[config.mk]
export PLATFORM = asap7
export DESIGN_NAME = wb_burst_arbiter
export DESIGN_NICKNAME = d
export VERILOG_FILES = /design/src/rtl/wb_burst_arbiter.sv
export SDC_FILE = /design/constraint.sdc
export NUM_CORES = 1
export LEC_CHECK = 0
export ABC_CLOCK_PERIOD_IN_PS = 300
export BUFFER_PORTS_ARGS = -buffer_cell BUFx4_ASAP7_75t_R
export CORE_MARGIN = 1.2
export CORE_UTILIZATION = 39
export CORNER = TC
export CTS_BUF_LIST = BUFx2_ASAP7_75t_R
export DETAILED_ROUTE_END_ITERATION = 12
export GPL_ROUTABILITY_DRIVEN = 1
export MAX_ROUTING_LAYER = M5
export PLACE_DENSITY = 0.84
export SYNTH_ARGS = -nofsm -noshare
export SYNTH_HDL_FRONTEND = slang
export SYNTH_SLANG_ARGS = --single-unit
[constraint.sdc]
# times in ps, capacitances in fF
create_clock -name i_clk -period 300 [get_ports i_clk]
set_input_delay 15 -clock i_clk [delete_from_list [all_inputs] [get_ports i_clk]]
set_output_delay 15 -clock i_clk [all_outputs]
set_load 0.5 [all_outputs]
[src/rtl/wb_burst_arbiter.sv]
// -----------------------------------------------------------------------------
// wb_burst_arbiter
//
// Two-master Wishbone arbiter between the data cache (master 0) and the
// instruction cache (master 1) and the single core bus master port.
//
// A grant is taken in S_IDLE and registered. It is then held for the whole
// Wishbone cycle (cyc high to cyc low), so 4-beat line bursts are never split.
// Both masters requesting together are served round robin. A per-beat
// watchdog answers a hung slave with a one-cycle synthetic error, so a cache
// can never stall forever.
//
// Ports
//   i_clk, i_rst_n         clock, asynchronous active-low reset
//   m0_* / m1_*            master 0 (dcache) / master 1 (icache) slave ports:
//     mN_cyc, mN_stb, mN_we, mN_4_burst   controls in
//     mN_adr, mN_o_dat, mN_sel            address, write data, byte select in
//     mN_i_dat, mN_ack, mN_err            read data and responses out
//   o_wb_*                 bus master outputs (cyc/stb/we/4_burst/adr/dat/sel)
//   i_wb_dat, i_wb_ack, i_wb_err   bus responses in
//   o_gnt                  one-hot current grant (debug), 0 while idle
// -----------------------------------------------------------------------------
module wb_burst_arbiter #(
  parameter int WB_ADDR_W   = 24,
  parameter int RW          = 16,
  parameter int TIMEOUT_CYC = 255,
  parameter int TO_W        = 8    // TIMEOUT_CYC must be < 2**TO_W
) (
  input  logic                 i_clk,
  input  logic                 i_rst_n,
  // master 0 (dcache)
  input  logic                 m0_cyc,
  input  logic                 m0_stb,
  input  logic                 m0_we,
  input  logic                 m0_4_burst,
  input  logic [WB_ADDR_W-1:0] m0_adr,
  input  logic [RW-1:0]        m0_o_dat,
  input  logic [1:0]           m0_sel,
  output logic [RW-1:0]        m0_i_dat,
  output logic                 m0_ack,
  output logic                 m0_err,
  // master 1 (icache)
  input  logic                 m1_cyc,
  input  logic                 m1_stb,
  input  logic                 m1_we,
  input  logic                 m1_4_burst,
  input  logic [WB_ADDR_W-1:0] m1_adr,
  input  logic [RW-1:0]        m1_o_dat,
  input  logic [1:0]           m1_sel,
  output logic [RW-1:0]        m1_i_dat,
  output logic                 m1_ack,
  output logic                 m1_err,
  // core bus
  output logic                 o_wb_cyc,
  output logic                 o_wb_stb,
  output logic                 o_wb_we,
  output logic                 o_wb_4_burst,
  output logic [WB_ADDR_W-1:0] o_wb_adr,
  output logic [RW-1:0]        o_wb_dat,
  output logic [1:0]           o_wb_sel,
  input  logic [RW-1:0]        i_wb_dat,
  input  logic                 i_wb_ack,
  input  logic                 i_wb_err,
  // debug
  output logic [1:0]           o_gnt
);

  typedef enum logic [0:0] {
    S_IDLE = 1'b0,
    S_BUSY = 1'b1
  } state_t;

  localparam logic [TO_W-1:0] TO_LIM = TO_W'(TIMEOUT_CYC);
  localparam logic [TO_W-1:0] WDOG_ONE = {{(TO_W-1){1'b0}}, 1'b1};

  state_t          state, state_nxt;
  logic            gnt, gnt_nxt;            // 0 = master 0, 1 = master 1
  logic            last_gnt, last_gnt_nxt;  // master served by the last cycle
  logic [TO_W-1:0] wdog, wdog_nxt;
  logic [1:0]      beat_cnt, beat_cnt_nxt;  // beat position inside a line burst

  logic            sel_cyc;
  logic            real_ack;
  logic            real_err;
  logic            timeout;
  logic            beat_done;

  // State and bookkeeping registers; reset drops the bus immediately.
  always_ff @(posedge i_clk or negedge i_rst_n) begin
    if (!i_rst_n) begin
      state    <= S_IDLE;
      gnt      <= 1'b0;
      last_gnt <= 1'b1;   // so master 0 wins the first contended arbitration
      wdog     <= {TO_W{1'b0}};
      beat_cnt <= 2'b00;
    end else begin
      state    <= state_nxt;
      gnt      <= gnt_nxt;
      last_gnt <= last_gnt_nxt;
      wdog     <= wdog_nxt;
      beat_cnt <= beat_cnt_nxt;
    end
  end

  // Route the granted master onto the bus and fan bus read data back out.
  always_comb begin
    sel_cyc      = 1'b0;
    o_wb_cyc     = 1'b0;
    o_wb_stb     = 1'b0;
    o_wb_we      = 1'b0;
    o_wb_4_burst = 1'b0;
    o_wb_adr     = {WB_ADDR_W{1'b0}};
    o_wb_dat     = {RW{1'b0}};
    o_wb_sel     = 2'b00;
    m0_i_dat     = {RW{1'b0}};
    m1_i_dat     = {RW{1'b0}};
    if (state == S_BUSY) begin
      if (gnt) begin
        sel_cyc      = m1_cyc;
        o_wb_stb     = m1_cyc & m1_stb;   // never strobe outside a cycle
        o_wb_we      = m1_we;
        o_wb_4_burst = m1_4_burst;
        o_wb_adr     = m1_adr;
        o_wb_dat     = m1_o_dat;
        o_wb_sel     = m1_sel;
      end else begin
        sel_cyc      = m0_cyc;
        o_wb_stb     = m0_cyc & m0_stb;
        o_wb_we      = m0_we;
        o_wb_4_burst = m0_4_burst;
        o_wb_adr     = m0_adr;
        o_wb_dat     = m0_o_dat;
        o_wb_sel     = m0_sel;
      end
      o_wb_cyc = sel_cyc;
      m0_i_dat = i_wb_dat;
      m1_i_dat = i_wb_dat;
    end else begin
      sel_cyc = 1'b0;
    end
  end

  // Qualify slave responses, raise the synthetic error and steer to the owner.
  always_comb begin
    // A response outside an active cycle belongs to nobody and is dropped.
    real_ack  = o_wb_cyc & i_wb_ack;
    real_err  = o_wb_cyc & i_wb_err;
    // A real response in the same cycle as the limit always wins.
    timeout   = o_wb_stb & ~(real_ack | real_err) & (wdog == TO_LIM);
    beat_done = o_wb_stb & (real_ack | real_err | timeout);
    m0_ack    = 1'b0;
    m0_err    = 1'b0;
    m1_ack    = 1'b0;
    m1_err    = 1'b0;
    o_gnt     = 2'b00;
    if (state == S_BUSY) begin
      if (gnt) begin
        m1_ack = real_ack;
        m1_err = real_err | timeout;
        o_gnt  = 2'b10;
      end else begin
        m0_ack = real_ack;
        m0_err = real_err | timeout;
        o_gnt  = 2'b01;
      end
    end else begin
      o_gnt = 2'b00;
    end
  end

  // Arbitration, grant hold/release, watchdog and burst beat counting.
  always_comb begin
    state_nxt    = state;
    gnt_nxt      = gnt;
    last_gnt_nxt = last_gnt;
    wdog_nxt     = wdog;
    beat_cnt_nxt = beat_cnt;
    case (state)
      S_IDLE: begin
        wdog_nxt = {TO_W{1'b0}};
        if (m0_cyc | m1_cyc) begin
          state_nxt    = S_BUSY;
          beat_cnt_nxt = 2'b00;
          if (m0_cyc & m1_cyc) begin
            gnt_nxt = ~last_gnt;
          end else begin
            gnt_nxt = m1_cyc;
          end
        end else begin
          state_nxt = S_IDLE;
        end
      end
      S_BUSY: begin
        if (!sel_cyc) begin
          // Owner closed its cycle: one idle bus cycle before the next grant.
          state_nxt    = S_IDLE;
          last_gnt_nxt = gnt;
          wdog_nxt     = {TO_W{1'b0}};
        end else begin
          state_nxt = S_BUSY;
          if (!o_wb_stb || beat_done) begin
            wdog_nxt = {TO_W{1'b0}};
          end else begin
            wdog_nxt = wdog + WDOG_ONE;
          end
          if (beat_done && o_wb_4_burst) begin
            beat_cnt_nxt = beat_cnt + 2'b01;   // wraps 3 -> 0
          end else begin
            beat_cnt_nxt = beat_cnt;
          end
        end
      end
      default: begin
        state_nxt    = S_IDLE;
        gnt_nxt      = 1'b0;
        last_gnt_nxt = 1'b1;
        wdog_nxt     = {TO_W{1'b0}};
        beat_cnt_nxt = 2'b00;
      end
    endcase
  end

endmodule
==> results.toml <==
[worst_hold_path]
hp-class = "primary input to flop"

[routing]
drc = 0
via_per_inst = 5.802
wl_m2_um = 313
routed_wl_um = 894
wl_m3_um = 350
drt_pass1_iterations = 3
wl_m4_um = 136
routedWlPerCell_um = 1.824
drt_iter0_drc = 38
num_vias = 2843
antenna_left = 0

[worst_setup_path]
cp_cell_sequence = "OR4x1 > OR5x1 > NOR3x1 > AO32x1 > BUFx4"
cp_num_buf_inv = 1
slowest_stage = "DFFASRHQNx1"
r2r_slack_ps = 42
critPathLaunchType = "flop"
max_stage_delay_ps = 67
critPathMaxFanout = 3
path_delay_family = "simple AND/OR/NAND/NOR gates"
path_class = "flop to output pin"
critPathCaptureType = "output pin"
required_ps = 285
crit_arrival_ps = 276

[global_routing]
m2_usage_pct = 19.96
m3_usage_pct = 17.46
grt_max_degree = 64
gr-usage-m4_pct = 6.063
track_usage_pct = 12.88
grt-ovfl-total = 0
grt_pass1_wl_mm = 1.390
top_usage_layer = "M2"
grt_pass1_vias = 2830

[timing]
finalSetupViolCount = 0
post-route-min-period_ps = 291.0
fin_skew_ps = 2.329
hold_viol = 0
relSlewSlack_pct = 57.53
fin_ws_ps = 8.966
final_max_slew_viol_count = 0
worst_slew_pin_slew_ps = 135.9
period_share_pct = 97.01
fin_setup_tns_ps = 0
max_freq_mhz = 3436
whs_ps = 7.038

[logic_synthesis]
ys_ff_latch = 11
yosysSeqAreaShare_pct = 16.85
synthCells = 246
synth.distinct_cells = 23
synthesis.area_um2 = 24.74
avgSynthCellArea_um2 = 0.1006
ys_warn_count = 1

[place]
placed_cell_area_um2 = 44.80
pre_cts_ws_ps = 33.81
place_congestion = 0.6104
dp.cells = 479
hpwl_um = 789.6
portBuffers = 195

[final_layout]
drive_gt1_share_pct = 77.88
syn2layout_area_growth_pct = 84.74
final_cells = 490
fin_nets = 547
fin_area_um2 = 45.71
postLayoutCoreUtil_pct = 76.69
diodes = 0

[cts]
htree_levels = 1
cts-root-buf = "BUFx2"
clkTransAtPathRegs_ps = 20
cts_tree = "built"
cts_made_buffers = 3
clockBufferDepth = 2
clkLatencyLatePin_ps = 39
clkSinkCount = 11

[pwr]
p_comb_share_pct = 89.1
clockPowerShare_pct = 4.2
p_leak_nw = 47.19
power_density_nw_per_um2 = 13920
p_switching_uw = 214.9
vdd_ir_drop_max_mv = 4.033
p_int_uw = 421.1
swShare_pct = 33.79
p_seq_share_pct = 6.7
power_uw = 636.1

[floorplanning]
io_pins = 196
fp.dieH_um = 10.37
initial_core_util_pct = 41.51
fp-row-count = 28
coreArea_um2 = 59.60
dieArea_um2 = 107.4
die_w_um = 10.37

[run_status]
run_status = "complete, no violations"

[run]
drv_cap = 0
[registers in the layout, indices dropped and copies added (netlist names)]
signal / count
wdog: 8
gnt: 1
last_gnt: 1
state: 1
[cell usage after synthesis]
cell	number	area (um2)
AND4x2	3	0.3499
TIEHIx1	1	0.04374
BUFx2	35	2.552
OAI21x1	3	0.3499
AND2x2	107	9.360
INVx1	6	0.2624
DFFASRHQNx1	11	4.170
AO21x1	46	4.024
OA211x2	1	0.1166
AOI22x1	1	0.1458
OA21x2	3	0.3062
AOI21x1	1	0.1166
AO32x1	3	0.3499
NAND2x1	5	0.4374
NOR3x1	1	0.1604
OR3x1	2	0.1750
OR5x1	1	0.1166
NOR2x1	3	0.2624
AND3x1	3	0.2624
XOR2x2	3	0.4811
OR4x1	1	0.1021
AND3x2	5	0.5103
BUFx3	1	0.08748
[cell families after synthesis]
kind of cell | synth area share (%)
XOR/XNOR | 1.945
flip-flops | 16.85
buffers and inverters | 11.73
other | 0.1768
AND/OR/NAND/NOR | 47.44
AO/OA/AOI/OAI | 21.86
[routing by layer]
metal	part of all wire, %	vias to the layer above
M1	-	1147
M6	0	0
M2	35	1332
M4	15	98
M3	39	266
M7	0	-
M5	11	0
[worst paths after layout]
kind / startpoint / endpoint / cells past startpoint
setup / recovery: wdog[2]$_DFF_PN0_ / m0_err / 5
hold / removal: m0_cyc / state$_DFF_PN0_ / 3
setup reg to reg: wdog[2]$_DFF_PN0_ / wdog[6]$_DFF_PN0_ / 5
hold reg to reg: wdog[3]$_DFF_PN0_ / wdog[3]$_DFF_PN0_ / 2
max in group asynchronous: i_rst_n / last_gnt$_DFFE_PN1P_ / 3
min in group asynchronous: i_rst_n / wdog[2]$_DFF_PN0_ / 3
[cells in the final DEF (no fill, tap or decap), types with 2 or more instances in the layout]
cell,Yosys,final
INVx1,6,4
TIEHIx1,1,11
AND3x1,3,3
AND3x2,5,5
NOR2x1,3,3
XOR2x2,3,3
AND2x2,107,107
AO21x1,46,46
OAI21x1,3,3
BUFx3,1,12
AO32x1,3,3
INVx2,0,2
OR3x1,2,2
NAND2x1,5,5
AND4x2,3,3
BUFx2,35,6
DFFASRHQNx1,11,11
OA21x2,3,3
BUFx4,0,195
[timing repair]
item	in CTS	in global routing
pin swaps	2	1
setup buffers	2	3
endpoints found under the setup margin	2	2
cloned	0	0
hold buffers	2	0
gates resized for setup	2	1
hold endpoints to repair	11	0
[power by group through the flow]
stage	sequential [mW]	combinational (mW)	clock (mW)
2_1_floorplan	0.0429	0.348	0
3_3_place_gp	0.0470	0.557	0
3_5_place_dp	0.0472	0.560	0
4_1_cts	0.0424	0.569	0.0275
5_1_grt	0.0428	0.596	0.0287
6_report	0.0423	0.567	0.0270
[cell type report]
type                       instances  area [um2]
timing repair buffer             210       21.21
multi-input combinational        192       17.63
fill                             318       13.89
sequential                        11       4.170
tap                               56       1.633
tie                               11      0.4811
clock buffer                       4      0.2916
inverter                           6      0.2916
[tightest hold or removal path, stage by stage]
cell,delay [ps]
BUFx4,24
INVx1,12
AOI22x1,10
No activity file was read; power rests on OpenSTA's default activity.
